## config.mk

```make
export PLATFORM = ihp-sg13g2
export DESIGN_NAME = noc_vc_credit_buffer
export DESIGN_NICKNAME = d
export VERILOG_FILES = /design/src/rtl/noc_vc_credit_buffer_pkg.sv /design/src/rtl/noc_rr_arbiter.sv /design/src/rtl/noc_vc_credit_buffer.sv
export SDC_FILE = /design/constraint.sdc
export NUM_CORES = 1
export LEC_CHECK = 0
export BUFFER_PORTS_ARGS = -buffer_cell sg13g2_buf_2
export CORE_AREA = 18 18 306 309
export CTS_CLUSTER_DIAMETER = 80
export CTS_CLUSTER_SIZE = 7
export DETAILED_ROUTE_END_ITERATION = 10
export DIE_AREA = 0 0 324 327
export PLACE_DENSITY_LB_ADDON = 0.2
export SETUP_SLACK_MARGIN = 0.4
export SYNTH_ARGS = -nofsm -noshare
export SYNTH_HDL_FRONTEND = slang
export SYNTH_SLANG_ARGS = --single-unit
```

## constraint.sdc

```tcl
create_clock -name noc_clk -period 1.9 [get_ports noc_clk]
set_input_delay 0.38 -clock noc_clk [delete_from_list [all_inputs] [get_ports noc_clk]]
set_output_delay 0.38 -clock noc_clk [all_outputs]
set_load 0.01 [all_outputs]
```

## src/rtl/noc_vc_credit_buffer_pkg.sv

```systemverilog
`default_nettype none
// ============================================================================
// Module   : noc_vc_credit_buffer_pkg
// Purpose  : Shared NoC parameters, VC-tagged flit type and VC id width helper
//            for the virtual-channel credit buffer and its arbiter.
// Ports    : none (package)
// Revision : 1.0 - initial release
// ============================================================================
package noc_vc_credit_buffer_pkg;

    localparam int Noc_VC_Channel = 2;
    localparam int Noc_Data_Width = 32;
    localparam int Noc_VC_Width   = (Noc_VC_Channel > 1) ? $clog2(Noc_VC_Channel) : 1;

    // A single-VC configuration still needs a 1-bit id field.
    function automatic int noc_vc_width(input int channels);
        return (channels > 1) ? $clog2(channels) : 1;
    endfunction

    typedef struct packed {
        logic [Noc_VC_Width-1:0]   vc;
        logic [Noc_Data_Width-1:0] flit;
    } noc_vc_flit_t;

endpackage
`default_nettype wire

```

## src/rtl/noc_rr_arbiter.sv

```systemverilog
`default_nettype none
// ============================================================================
// Module   : noc_rr_arbiter
// Purpose  : Round-robin arbiter. The search starts at the pointer; after an
//            accepted grant the pointer moves to the VC after the winner.
// Ports    : noc_clk, noc_rst_n (async active-low), i_clear (sync pointer
//            reset), i_req (request vector), i_update (advance pointer),
//            o_grant (one-hot), o_grant_idx (binary), o_any (any grant)
// Revision : 1.0 - initial release
// ============================================================================
module noc_rr_arbiter
    import noc_vc_credit_buffer_pkg::*;
#(
    parameter int N     = 2,
    parameter int IDX_W = noc_vc_width(N)
) (
    input  logic             noc_clk,
    input  logic             noc_rst_n,
    input  logic             i_clear,
    input  logic [N-1:0]     i_req,
    input  logic             i_update,
    output logic [N-1:0]     o_grant,
    output logic [IDX_W-1:0] o_grant_idx,
    output logic             o_any
);

    logic [IDX_W-1:0] r_ptr;
    logic [IDX_W-1:0] w_next_ptr;
    int               w_k;

    // Scan N positions starting at the pointer; the first request wins.
    always_comb begin
        o_grant     = '0;
        o_grant_idx = '0;
        o_any       = 1'b0;
        w_k         = 0;
        for (int i = 0; i < N; i++) begin
            w_k = int'(r_ptr) + i;
            if (w_k >= N) begin
                w_k = w_k - N;
            end
            if (!o_any && i_req[w_k]) begin
                o_any       = 1'b1;
                o_grant[w_k] = 1'b1;
                o_grant_idx = IDX_W'(w_k);
            end
        end
    end

    assign w_next_ptr = (o_grant_idx == IDX_W'(N - 1)) ? '0 : o_grant_idx + 1'b1;

    always_ff @(posedge noc_clk or negedge noc_rst_n) begin
        if (!noc_rst_n) begin
            r_ptr <= '0;
        end else if (i_clear) begin
            r_ptr <= '0;
        end else if (i_update && o_any) begin
            r_ptr <= w_next_ptr;
        end
    end

endmodule
`default_nettype wire

```

## src/rtl/noc_vc_credit_buffer.sv

```systemverilog
`default_nettype none
// ============================================================================
// Module   : noc_vc_credit_buffer
// Purpose  : Per-VC input FIFOs with credit flow control on both links. One
//            flit per cycle is forwarded, round-robin among VCs that hold
//            both data and downstream credit; each pop returns one credit
//            upstream.
// Ports    : noc_clk, noc_rst_n (async active-low), i_clear (sync flush)
//            input link : i_valid, i_vc, i_flit; o_credit (to upstream)
//            output link: o_valid, o_vc, o_flit (registered); i_credit
//            status     : o_empty, o_full, o_overflow, o_credit_err
// Revision : 1.0 - initial release
// ============================================================================
module noc_vc_credit_buffer
    import noc_vc_credit_buffer_pkg::*;
#(
    parameter int CHANNELS   = Noc_VC_Channel,
    parameter int DEPTH      = 8,
    parameter int CREDITS    = 8,
    parameter int FLIT_WIDTH = Noc_Data_Width,
    parameter int VC_W       = noc_vc_width(CHANNELS)
) (
    input  logic                  noc_clk,
    input  logic                  noc_rst_n,
    input  logic                  i_clear,
    input  logic                  i_valid,
    input  logic [VC_W-1:0]       i_vc,
    input  logic [FLIT_WIDTH-1:0] i_flit,
    output logic [CHANNELS-1:0]   o_credit,
    output logic                  o_valid,
    output logic [VC_W-1:0]       o_vc,
    output logic [FLIT_WIDTH-1:0] o_flit,
    input  logic [CHANNELS-1:0]   i_credit,
    output logic [CHANNELS-1:0]   o_empty,
    output logic [CHANNELS-1:0]   o_full,
    output logic                  o_overflow,
    output logic                  o_credit_err
);

    localparam int c_ADDR_W = $clog2(DEPTH);
    localparam int c_PTR_W  = c_ADDR_W + 1;
    localparam int c_CRED_W = $clog2(CREDITS + 1);
    localparam logic [c_CRED_W-1:0] c_CREDIT_INIT = c_CRED_W'(CREDITS);

    logic [CHANNELS-1:0]   w_empty;
    logic [CHANNELS-1:0]   w_full;
    logic [CHANNELS-1:0]   w_req;
    logic [CHANNELS-1:0]   w_gnt;
    logic [CHANNELS-1:0]   w_pop;
    logic [CHANNELS-1:0]   w_push;
    logic [CHANNELS-1:0]   w_cerr_set;
    logic [VC_W-1:0]       w_gnt_idx;
    logic                  w_any;
    logic                  w_vc_in_range;
    logic                  w_push_ok;
    logic                  w_drop;
    logic [FLIT_WIDTH-1:0] w_head [CHANNELS];

    logic                  r_valid;
    logic [VC_W-1:0]       r_vc;
    logic [FLIT_WIDTH-1:0] r_flit;
    logic                  r_overflow;
    logic                  r_credit_err;

    // A full VC still accepts a push when it is being popped the same cycle.
    assign w_vc_in_range = (32'(i_vc) < CHANNELS);
    assign w_push_ok     = i_valid && w_vc_in_range && (!w_full[i_vc] || w_pop[i_vc]);
    assign w_drop        = i_valid && !w_push_ok;

    noc_rr_arbiter #(
        .N     (CHANNELS),
        .IDX_W (VC_W)
    ) u_arb (
        .noc_clk     (noc_clk),
        .noc_rst_n   (noc_rst_n),
        .i_clear     (i_clear),
        .i_req       (w_req),
        .i_update    (!i_clear),
        .o_grant     (w_gnt),
        .o_grant_idx (w_gnt_idx),
        .o_any       (w_any)
    );

    for (genvar v = 0; v < CHANNELS; v++) begin : g_vc
        logic [c_PTR_W-1:0]    r_wr_ptr;
        logic [c_PTR_W-1:0]    r_rd_ptr;
        logic [c_CRED_W-1:0]   r_credit;
        logic [FLIT_WIDTH-1:0] r_mem [DEPTH];

        assign w_empty[v] = (r_wr_ptr == r_rd_ptr);
        assign w_full[v]  = (r_wr_ptr[c_ADDR_W-1:0] == r_rd_ptr[c_ADDR_W-1:0]) &&
                            (r_wr_ptr[c_ADDR_W] != r_rd_ptr[c_ADDR_W]);
        assign w_req[v]   = !w_empty[v] && (r_credit != '0);
        // A flush discards everything, so nothing is popped or credited.
        assign w_pop[v]   = w_gnt[v] && !i_clear;
        assign w_push[v]  = w_push_ok && (i_vc == VC_W'(v)) && !i_clear;
        assign w_head[v]  = r_mem[r_rd_ptr[c_ADDR_W-1:0]];
        // A concurrent grant cancels the returned credit, so only an
        // unmatched return at the ceiling is an error.
        assign w_cerr_set[v] = i_credit[v] && !w_pop[v] && (r_credit == c_CREDIT_INIT);

        always_ff @(posedge noc_clk or negedge noc_rst_n) begin
            if (!noc_rst_n) begin
                r_wr_ptr <= '0;
                r_rd_ptr <= '0;
                r_credit <= c_CREDIT_INIT;
            end else if (i_clear) begin
                r_wr_ptr <= '0;
                r_rd_ptr <= '0;
                r_credit <= c_CREDIT_INIT;
            end else begin
                if (w_push[v]) begin
                    r_wr_ptr <= r_wr_ptr + 1'b1;
                end
                if (w_pop[v]) begin
                    r_rd_ptr <= r_rd_ptr + 1'b1;
                end
                case ({i_credit[v], w_pop[v]})
                    2'b10: begin
                        if (r_credit != c_CREDIT_INIT) begin
                            r_credit <= r_credit + 1'b1;
                        end
                    end
                    2'b01:   r_credit <= r_credit - 1'b1;
                    default: r_credit <= r_credit;
                endcase
            end
        end

        always_ff @(posedge noc_clk) begin
            if (w_push[v]) begin
                r_mem[r_wr_ptr[c_ADDR_W-1:0]] <= i_flit;
            end
        end
    end

    always_ff @(posedge noc_clk or negedge noc_rst_n) begin
        if (!noc_rst_n) begin
            r_valid      <= 1'b0;
            r_vc         <= '0;
            r_flit       <= '0;
            r_overflow   <= 1'b0;
            r_credit_err <= 1'b0;
        end else if (i_clear) begin
            r_valid      <= 1'b0;
            r_vc         <= '0;
            r_flit       <= '0;
            r_overflow   <= 1'b0;
            r_credit_err <= 1'b0;
        end else begin
            r_valid <= w_any;
            if (w_any) begin
                r_vc   <= w_gnt_idx;
                r_flit <= w_head[w_gnt_idx];
            end
            if (w_drop) begin
                r_overflow <= 1'b1;
            end
            if (|w_cerr_set) begin
                r_credit_err <= 1'b1;
            end
        end
    end

    assign o_credit     = w_pop;
    assign o_valid      = r_valid;
    assign o_vc         = r_vc;
    assign o_flit       = r_flit;
    assign o_empty      = w_empty;
    assign o_full       = w_full;
    assign o_overflow   = r_overflow;
    assign o_credit_err = r_credit_err;

endmodule
`default_nettype wire

```

==> flow_metrics.env, run 1 <==
export IMPL_drt_total_wl_um=108000
export IMPL_grt_overflow_total=0
export IMPL_final_cell_mix="mux2_1, dfrbpq_1, tiehi"
export IMPL_ant_nets=0
export IMPL_setup_violations=150
export IMPL_syn_area_um2=50100
export IMPL_swShare_pct=19.7
export IMPL_mostFrequentLayoutCell="mux2_1"
export IMPL_syn_to_final_growth_pct=29.3
export IMPL_maxSlewViolCount=0
export IMPL_drc=0
export IMPL_clock_sinks=573
export IMPL_worst_slew_pin_transition_ns=0.378
export IMPL_cp_end_kind="flip-flop"
export IMPL_seqPwrFrac_pct=48.1
export IMPL_fmax_mhz=502
export IMPL_required_ns=2.12
export IMPL_net_switching_power_mw=7.57
export IMPL_nNetsFinal=2723
export IMPL_synth_cell_types=35
export IMPL_syn_inst=1800
export IMPL_numCtsBuffers=99
export IMPL_core_area_um2=82600
export IMPL_die_width_um=324
export IMPL_rrSetupSlack_ns=-0.09
export IMPL_io_pins=81
export IMPL_die_area_um2=106000
export IMPL_status="complete, but fails checks"
export IMPL_cp_data_arrival_time_ns=2.21
export IMPL_period_share_pct=105
export IMPL_insertedDiodeCount=0
export IMPL_hpwl_um=66600
export IMPL_synth_flop_cell="dfrbpq_1"
export IMPL_crit_fanout=7
export IMPL_clkSlewWorstSetupHoldPaths_ns=0.03
export IMPL_grt_pass1_wl_um=143000
export IMPL_first_pass_iters=5
export IMPL_period_minus_slack_ns=1.99
export IMPL_slew_headroom_pct=84.9
export IMPL_insertion_delay_ns=0.34
export IMPL_drive_above_1_share_pct=18.9
export IMPL_setup_ws_ns=-0.0905
export IMPL_wire_per_inst_um=39.9
export IMPL_drt_initial_drc_count=1210
export IMPL_avgSynthCellArea_um2=27.9
export IMPL_synth_seq_cells=573
export IMPL_cts_max_level=4
export IMPL_vias=17578
export IMPL_power_internal_mw=30.8
export IMPL_grt_setup_unrepaired="true"
export IMPL_violations="fanout limit, setup timing"
export IMPL_rows=76
export IMPL_gp_congestion=0.480
export IMPL_grt_antenna_before_repair=0
export IMPL_p_leak_nw=1820
export IMPL_crit_type="flip-flop to flip-flop"
export IMPL_grt_pass1_vias=17788
export IMPL_die_y_um=327
export IMPL_cts_tree="done"
export IMPL_num_tap_cells=0
export IMPL_fanout_violations=1
export IMPL_grt_use_total_pct=11.8
export IMPL_p_comb_share_pct=18.9
export IMPL_ir_worst_vdd_uv=11900
export IMPL_hold_path_class="input pin to flip-flop"
export IMPL_whs_ns=0.245
export IMPL_p_per_area_nw_per_um2=592
export IMPL_p_clk_share_pct=32.9
export IMPL_ys_warn_count=1
export IMPL_portBuffers=80
export IMPL_hold_viol_final=0
export IMPL_max_cap_viol_count=0
export IMPL_vias_per_cell=6.51
export IMPL_clockBufferDepth=3
export IMPL_worstSetupStartpointType="flip-flop"
export IMPL_fin_setup_tns_ns=-4.21
export IMPL_initial_core_util_pct=60.7
export IMPL_fin_skew_ns=0.0164
export IMPL_grt_max_degree=17
export IMPL_seq_area_frac_synth_pct=56.0
export IMPL_cts_root_buf="buf_16"
export IMPL_cts_hold_buf=0
[power by group through the flow]
stage / Clock (mW) / Combinational (mW) / Sequential (mW)
after CTS: 12.6 / 6.09 / 18.5
after floorplan: 0 / 4.38 / 18.4
after detailed placement: 0 / 5.55 / 18.6
after global routing: 13.1 / 7.67 / 18.6
final: 12.7 / 7.27 / 18.5
after global placement: 0 / 5.47 / 18.5
[through the flow]
step / util (%) / setup WS [ns] / total power, mW / instances / area (µm²)
after global routing: 78.5 / -0.165 / 39.4 / 2701 / 64800
after detailed placement: 65.1 / -0.0244 / 24.1 / 2461 / 53800
after CTS: 74.8 / -0.0586 / 37.1 / 2640 / 61800
after global placement: 65.1 / 0.0150 / 24.0 / 2461 / 53800
final: 78.5 / -0.0905 / 38.4 / 2701 / 64800
after floorplan: - / 0.250 / 22.8 / 2311 / 54200
[worst max-delay path, stage by stage, from the launching register on]
cell and delay [ns]:
dfrbpq_2 0.21, xor2_1 0.17, or4_1 0.15, buf_1 0.08, buf_1 0.08, inv_2 0.04
a221oi_1 0.15, nor2_2 0.12, buf_8 0.10, buf_1 0.06, buf_2 0.09, nor3_2 0.11
buf_8 0.15, buf_2 0.11, buf_8 0.08, mux2_1 0.16
[cell families after synthesis]
logic type / count (synthesis) / synth area share, %
mux: 701 / 30.5
other cells: 1 / 0.0145
simple gates: 149 / 2.98
compound gates: 122 / 2.40
buf+inv: 229 / 7.42
xor+xnor: 25 / 0.724
flops: 573 / 56.0
[state kept, by name, summed over array words and instances (netlist names)]
signal         cells
u_arb.r_ptr        1
o_credit_err       1
g_vc.r_mem       512
o_vc               1
o_flit            32
o_overflow         1
g_vc.r_rd_ptr      8
g_vc.r_credit      8
g_vc.r_wr_ptr      8
o_valid            1
[worst paths after layout]
check,from,end,cells after the start
worst max-delay path,g_vc[1].r_rd_ptr[3]$_DFFE_PN0P_,g_vc[1].r_mem[4][20]$_DFFE_PP_,15
worst min-delay path,i_flit[19],g_vc[1].r_mem[4][19]$_DFFE_PP_,2
worst max register to register,g_vc[1].r_rd_ptr[3]$_DFFE_PN0P_,g_vc[1].r_mem[4][20]$_DFFE_PP_,15
worst min register to register,o_vc$_DFFE_PN0P_,o_vc$_DFFE_PN0P_,2
max in group asynchronous,noc_rst_n,o_flit[18]$_DFFE_PN0P_,3
min in group asynchronous,noc_rst_n,o_flit[9]$_DFFE_PN0P_,1
[layer usage]
metal   track usage, %  up-vias  routed length, µm
Metal5               0        -                 43
Metal2            30.6     8510              59700
Metal1               -     8434                  -
Metal3            17.4      627              41600
Metal4           0.536        7               6380
[cell type report]
cell class              instances  area, µm²
repair buffers                492       9300
flip-flops and latches        573      28100
inverters                       9       58.1
tie cells                     512       3720
fillers                      2597      17800
clock inverters                 1       5.44
clock buffers                 117       5150
multi-input cells             997      18500
[cells in the mapped netlist (4+ instances only)]
cell      count  area share, %
nand2_1      14           0.20
nor2_1       28           0.41
inv_1         8          0.087
nor3_2       12           0.39
nor4_2        6           0.26
a21oi_1      34           0.62
nand4_1       6           0.13
buf_16       36            3.3
buf_2        13           0.24
nor3_1       15           0.27
buf_4        12           0.35
mux2_1      573             21
mux4_1      128            9.7
dfrbpq_1    573             56
nand2b_1     42           0.76
buf_1       123            1.8
or3_1         6           0.15
a22oi_1      21           0.45
xnor2_1       8           0.23
buf_8        36            1.7
a21o_1       12           0.30
xor2_1       17           0.49
nand3_1       4          0.072
o21ai_1      52           0.94
[what timing repair did]
item / in CTS / in global routing
endpoints found under the setup margin: 563 / 576
pin swaps: 23 / 44
resized for setup: 253 / 220
cloned: 0 / 0
setup buffers: 61 / 61
No activity file was read; power rests on OpenSTA's default activity.
==> run 2: changes to the inputs <==
--- a/config.mk
+++ b/config.mk
@@ -12,7 +12,7 @@
 export DETAILED_ROUTE_END_ITERATION = 10
 export DIE_AREA = 0 0 324 327
 export PLACE_DENSITY_LB_ADDON = 0.2
-export SETUP_SLACK_MARGIN = 0.4
+export SETUP_SLACK_MARGIN = 0.05
 export SYNTH_ARGS = -nofsm -noshare
 export SYNTH_HDL_FRONTEND = slang
 export SYNTH_SLANG_ARGS = --single-unit
==> flow_metrics.env, run 2 (synthesis results as in run 1) <==
export IMPL_drive_above_1_share_pct=14.0
export IMPL_final_cell_mix="mux2_1, dfrbpq_1, tiehi"
export IMPL_portBuffers=80
export IMPL_grt_overflow_total=0
export IMPL_required_ns=1.52
export IMPL_io_pins=81
export IMPL_ff2ff_path_depth=11
export IMPL_ir_worst_vdd_uv=9730
export IMPL_num_tap_cells=0
export IMPL_fmax_mhz=536
export IMPL_wire_per_inst_um=33.9
export IMPL_dp_slack_ns=-0.0696
export IMPL_fanout_violations=1
export IMPL_min_path_cells=2
export IMPL_cts_tree="done"
export IMPL_vias_per_cell=6.11
export IMPL_drc=0
export IMPL_cp_cell_sequence="xor2_1 > or4_1 > a221oi_1 > buf_2 > nand2b_1 > buf_8 > inv_4 > buf_8"
export IMPL_cpMostUsedCell="buf_8"
export IMPL_min_from="i_clear"
export IMPL_initial_core_util_pct=60.7
export IMPL_worst_r2r_startpoint="g_vc[1].r_rd_ptr[3]$_DFFE_PN0P_"
export IMPL_grt_pass1_wl_um=136000
export IMPL_cp_data_arrival_time_ns=1.49
export IMPL_vias=16214
export IMPL_maxSlewViolCount=0
export IMPL_drt_initial_drc_count=717
export IMPL_numCtsBuffers=99
export IMPL_worst_slew_pin_transition_ns=0.427
export IMPL_syn_to_final_growth_pct=20.9
export IMPL_worstSetupStartpointType="flip-flop"
export IMPL_max_cap_viol_count=0
export IMPL_gp_congestion=0.484
export IMPL_die_y_um=327
export IMPL_grt_max_degree=17
export IMPL_grt_antenna_before_repair=0
export IMPL_crit_type="flip-flop to primary output"
export IMPL_path_buf_inv=4
export IMPL_insertion_delay_ns=0.33
export IMPL_grt_pass1_vias=17574
export IMPL_fin_skew_ns=0.0127
export IMPL_grt_use_total_pct=10.9
export IMPL_final_util_pct=73.4
export IMPL_rows=76
export IMPL_insertedDiodeCount=0
export IMPL_crit_fanout=2
export IMPL_clock_sinks=573
export IMPL_ant_nets=0
export IMPL_rrSetupSlack_ns=0.08
export IMPL_hold_viol_final=0
export IMPL_period_share_pct=98.2
export IMPL_setup_violations=0
export IMPL_violations="fanout limit"
export IMPL_status="complete, but fails checks"
export IMPL_grt_setup_unrepaired="true"
export IMPL_cts_root_buf="buf_16"
export IMPL_mostFrequentLayoutCell="mux2_1"
export IMPL_core_area_um2=82600
export IMPL_clkSlewWorstSetupHoldPaths_ns=0.02
export IMPL_p_leak_nw=1900
export IMPL_p_per_area_nw_per_um2=606
export IMPL_hold_end="g_vc[0].r_wr_ptr[1]$_DFFE_PN0P_"
export IMPL_hold_path_class="input pin to flip-flop"
export IMPL_drt_total_wl_um=90100
export IMPL_die_width_um=324
export IMPL_cts_max_level=4
export IMPL_max_stage_delay_ns=0.27
export IMPL_cpLargestDelayFamily="simple AND/OR/NAND/NOR gates"
export IMPL_slew_headroom_pct=83.0
export IMPL_cp_end_kind="primary output"
export IMPL_hpwl_um=64500
export IMPL_first_pass_iters=5
export IMPL_cts_hold_buf=0
export IMPL_clockBufferDepth=3
export IMPL_worst_path_max_delay_cell="or4_1"
export IMPL_r2r_end="g_vc[0].r_mem[4][11]$_DFFE_PP_"
export IMPL_setup_ws_ns=0.0345
export IMPL_largest_reg_flops=512
export IMPL_period_minus_slack_ns=1.87
export IMPL_nNetsFinal=2681
export IMPL_die_area_um2=106000
run 2: cell count changes in the layout (fill, tap and decap cells not counted), moves of 4 or more:
| cell | before | now |
|---|---|---|
| a21oi_1 | 19 | 34 |
| a21oi_2 | 15 | 0 |
| buf_1 | 163 | 223 |
| buf_16 | 216 | 134 |
| buf_2 | 126 | 138 |
| buf_4 | 13 | 17 |
| buf_8 | 91 | 51 |
| nor3_1 | 9 | 15 |
| nor3_2 | 18 | 12 |
run 2: how the worst max path moves through the flow:
stage | start | to | slack [ns] | cells after the start
after CTS | g_vc[1].r_wr_ptr[1]$_DFFE_PN0P_ | o_credit[0] | -0.02 | 8
after global placement | g_vc[0].r_rd_ptr[0]$_DFFE_PN0P_ | o_flit[26]$_DFFE_PN0P_ | -0.05 | 12
after detailed placement | g_vc[0].r_rd_ptr[0]$_DFFE_PN0P_ | o_flit[17]$_DFFE_PN0P_ | -0.07 | 7
final | g_vc[1].r_rd_ptr[3]$_DFFE_PN0P_ | o_credit[0] | 0.03 | 8
after floorplan | g_vc[0].r_wr_ptr[1]$_DFFE_PN0P_ | g_vc[1].r_mem[6][19]$_DFFE_PP_ | 0.22 | 12
after global routing | g_vc[1].r_rd_ptr[2]$_DFFE_PN0P_ | o_credit[0] | -0.1 | 8
run 2: area by class of cell:
cell class / count / area (µm²)
sequential: 573 / 28100
fill: 3089 / 22000
multi-input combinational: 997 / 18300
timing repair buffer: 450 / 5270
clock buffer: 113 / 5130
tie: 512 / 3720
inverter: 9 / 58.1
clock inverter: 1 / 5.44
run 2: per-layer routing:
metal / track usage (%) / routed length [µm]
Metal5: 0 / 38
Metal4: 0.189 / 2270
Metal3: 17.9 / 40600
Metal2: 26.5 / 47100
run 2: timing repair:
action / in CTS / in global routing
setup buffers: 29 / 56
pin swaps: 15 / 17
setup endpoints to repair: 201 / 363
gates resized for setup: 31 / 81
run 2: worst reg2reg max path, stage delays in order, from the launching register on:
cell      delay [ns]
dfrbpq_2        0.19
xor2_1          0.11
or4_1           0.27
a221oi_1        0.18
buf_1           0.12
nor2_2          0.09
nor4_2          0.15
buf_2           0.14
buf_2           0.10
buf_8           0.09
buf_16          0.09
mux2_1          0.16
run 2: power by group:
part | total [mW] | internal [mW] | switching [mW]
Clock | 12.5 | 8.61 | 3.87
Combinational | 5.76 | 3.23 | 2.54
Sequential | 18.5 | 18.0 | 0.490
run 2: through the flow:
step / instances / power [mW] / hold slack [ns] / setup TNS [ns] / area [µm²]
final: 2655 / 36.7 / 0.240 / 0 / 60600
after detailed placement: 2460 / 24.1 / 0.299 / -0.797 / 54100
after floorplan: 2311 / 22.7 / 0.288 / 0 / 53800
after global placement: 2460 / 23.9 / 0.298 / -0.395 / 54100
after CTS: 2600 / 36.6 / 0.206 / -0.0214 / 59500
after global routing: 2655 / 37.7 / 0.203 / -0.268 / 60600
==> run 3: changes to the inputs <==
--- a/config.mk
+++ b/config.mk
@@ -6,11 +6,13 @@
 export NUM_CORES = 1
 export LEC_CHECK = 0
 export BUFFER_PORTS_ARGS = -buffer_cell sg13g2_buf_2
-export CORE_AREA = 18 18 306 309
+export CELL_PAD_IN_SITES_DETAIL_PLACEMENT = 1
+export CELL_PAD_IN_SITES_GLOBAL_PLACEMENT = 2
+export CORE_AREA = 18 18 361 364
 export CTS_CLUSTER_DIAMETER = 80
 export CTS_CLUSTER_SIZE = 7
 export DETAILED_ROUTE_END_ITERATION = 10
-export DIE_AREA = 0 0 324 327
+export DIE_AREA = 0 0 379 382
 export PLACE_DENSITY_LB_ADDON = 0.2
 export SETUP_SLACK_MARGIN = 0.05
 export SYNTH_ARGS = -nofsm -noshare
==> constraint.sdc (replaced) <==
create_clock -name noc_clk -period 1.6 [get_ports noc_clk]
set_input_delay 0.32 -clock noc_clk [delete_from_list [all_inputs] [get_ports noc_clk]]
set_output_delay 0.32 -clock noc_clk [all_outputs]
set_load 0.01 [all_outputs]
==> flow_metrics.env, run 3 (synthesis results as in run 1) <==
export IMPL_initial_core_util_pct=42.5
export IMPL_drt_total_wl_um=102000
export IMPL_drc=0
export IMPL_grt_antenna_before_repair=0
export IMPL_insertedDiodeCount=0
export IMPL_wire_per_inst_um=37.4
export IMPL_ir_worst_vdd_uv=11700
export IMPL_setup_violations=563
export IMPL_largest_reg_flops=512
export IMPL_worst_slew_pin_transition_ns=0.447
export IMPL_hold_path_class="input pin to flip-flop"
export IMPL_slew_headroom_pct=82.2
export IMPL_whs_ns=0.185
export IMPL_grt_overflow_total=0
export IMPL_core_area_um2=118000
export IMPL_dp_cells=2529
export IMPL_clkSlewWorstSetupHoldPaths_ns=0.02
export IMPL_numCtsBuffers=100
export IMPL_violations="fanout limit, setup timing"
export IMPL_clockBufferDepth=3
export IMPL_drt_initial_drc_count=564
export IMPL_vias_per_cell=5.95
export IMPL_net_switching_power_mw=8.82
export IMPL_p_per_area_nw_per_um2=708
export IMPL_swShare_pct=19.4
export IMPL_fin_cells=2730
export IMPL_rrSetupSlack_ns=-0.46
export IMPL_min_from="i_flit[4]"
export IMPL_p_leak_nw=3730
export IMPL_p_clk_share_pct=33.3
export IMPL_mostFrequentLayoutCell="mux2_1"
export IMPL_period_minus_slack_ns=2.06
export IMPL_worstSetupStartpointType="flip-flop"
export IMPL_grt_pass1_vias=18438
export IMPL_max_cap_viol_count=0
export IMPL_fin_skew_ns=0.00935
export IMPL_syn_to_final_growth_pct=28.1
export IMPL_power_total_mw=45.5
export IMPL_io_pins=81
export IMPL_cts_root_buf="buf_16"
export IMPL_status="complete, but fails checks"
export IMPL_crit_fanout=8
export IMPL_fmax_mhz=486
export IMPL_cts_tree="done"
export IMPL_cp_startpoint="g_vc[1].r_wr_ptr[3]$_DFFE_PN0P_"
export IMPL_ant_nets=0
export IMPL_die_area_um2=145000
export IMPL_min_path_cells=2
export IMPL_fin_setup_tns_ns=-175.76
export IMPL_die_width_um=379
export IMPL_crit_type="flip-flop to flip-flop"
export IMPL_setup_ws_ns=-0.457
export IMPL_vias=16250
export IMPL_insertion_delay_ns=0.35
export IMPL_worst_r2r_startpoint="g_vc[1].r_wr_ptr[3]$_DFFE_PN0P_"
export IMPL_portBuffers=80
export IMPL_hold_end="g_vc[0].r_mem[0][4]$_DFFE_PP_"
export IMPL_seqPwrFrac_pct=48.1
export IMPL_ff2ff_path_depth=14
export IMPL_fanout_violations=1
export IMPL_grt_use_total_pct=9.05
export IMPL_hold_viol_final=0
export IMPL_nNetsFinal=2752
export IMPL_first_pass_iters=4
export IMPL_cp_end_kind="flip-flop"
export IMPL_final_cell_mix="mux2_1, dfrbpq_1, tiehi"
export IMPL_cts_max_level=4
export IMPL_period_share_pct=129
export IMPL_grt_max_degree=17
export IMPL_clock_sinks=573
export IMPL_drive_above_1_share_pct=17.6
export IMPL_maxSlewViolCount=0
export IMPL_placed_area_um2=55400
export IMPL_grt_pass1_wl_um=150000
export IMPL_die_y_um=382
export IMPL_rows=91
export IMPL_gp_congestion=0.466
export IMPL_num_tap_cells=0
export IMPL_required_ns=1.82
export IMPL_hpwl_um=74200
export IMPL_cp_data_arrival_time_ns=2.28
export IMPL_power_internal_mw=36.6
export IMPL_p_comb_share_pct=18.6
export IMPL_cts_hold_buf=0
export IMPL_grt_setup_unrepaired="true"
export IMPL_r2r_end="g_vc[0].r_mem[0][24]$_DFFE_PP_"
export IMPL_post_route_cell_area_um2=64200
run 3: changes by cell type in the layout (fill, tap and decap cells not counted), moves of 3 or more:
cell      delta
buf_4        -8
buf_16      +63
a21oi_1      -8
buf_1       -17
nand2b_1     -3
nand2b_2     +3
a21oi_2      +8
buf_8       +40
run 3: layout make-up:
type	instances	area, µm²
flip-flops and latches	573	28100
inverters	9	70.8
multi-input cells	997	18400
fillers	6575	53700
clock buffers	119	5220
tie cells	512	3720
repair buffers	520	8720
run 3: power groups by stage:
stage,combinational [mW],sequential (mW),clock [mW]
global placement,7.07,22.0,0
CTS,8.36,21.9,15.3
detailed placement,7.16,22.0,0
global route,9.00,22.0,15.8
floorplan,5.18,21.8,0
finish,8.45,21.9,15.2
run 3: how the worst max path moves through the flow:
stage / slack (ns) / end / cells past startpoint
after CTS: -0.43 / o_credit[0] / 11
final: -0.46 / g_vc[0].r_mem[0][24]$_DFFE_PP_ / 14
after floorplan: -0.05 / g_vc[1].r_mem[2][10]$_DFFE_PP_ / 12
after detailed placement: -0.36 / o_flit[3]$_DFFE_PN0P_ / 10
after global placement: -0.31 / g_vc[0].r_mem[4][30]$_DFFE_PP_ / 9
after global routing: -0.56 / g_vc[0].r_mem[0][29]$_DFFE_PP_ / 14
run 3: layer usage:
metal	GRT usage (%)	wire length [µm]	up-vias
Metal2	22.5	57200	7651
Metal3	14.4	43800	112
Metal4	0.0686	902	0
Metal5	0	0	-
Metal1	-	-	8487
run 3: repair_timing:
action,in CTS,in global routing
cloned,0,0
setup buffers,84,33
resized for setup,248,45
pin swaps,31,17
endpoints found under the setup margin,563,575
run 3: metrics by stage:
stage                     setup WS (ns)  utilization, %
after global placement           -0.307            47.0
after detailed placement         -0.363            47.0
final                            -0.457            54.5
after global routing             -0.559            54.5
after CTS                        -0.430            54.0
after floorplan                 -0.0502               -
run 3: critical path, cell delays in order (launching register included):
cell	delay, ns
dfrbpq_1	0.18
xor2_1	0.11
or4_1	0.26
a221oi_1	0.18
buf_2	0.15
buf_8	0.08
buf_1	0.09
buf_8	0.08
nor2_2	0.06
buf_1	0.09
nor4_2	0.13
buf_2	0.15
buf_16	0.11
buf_16	0.08
mux2_1	0.16
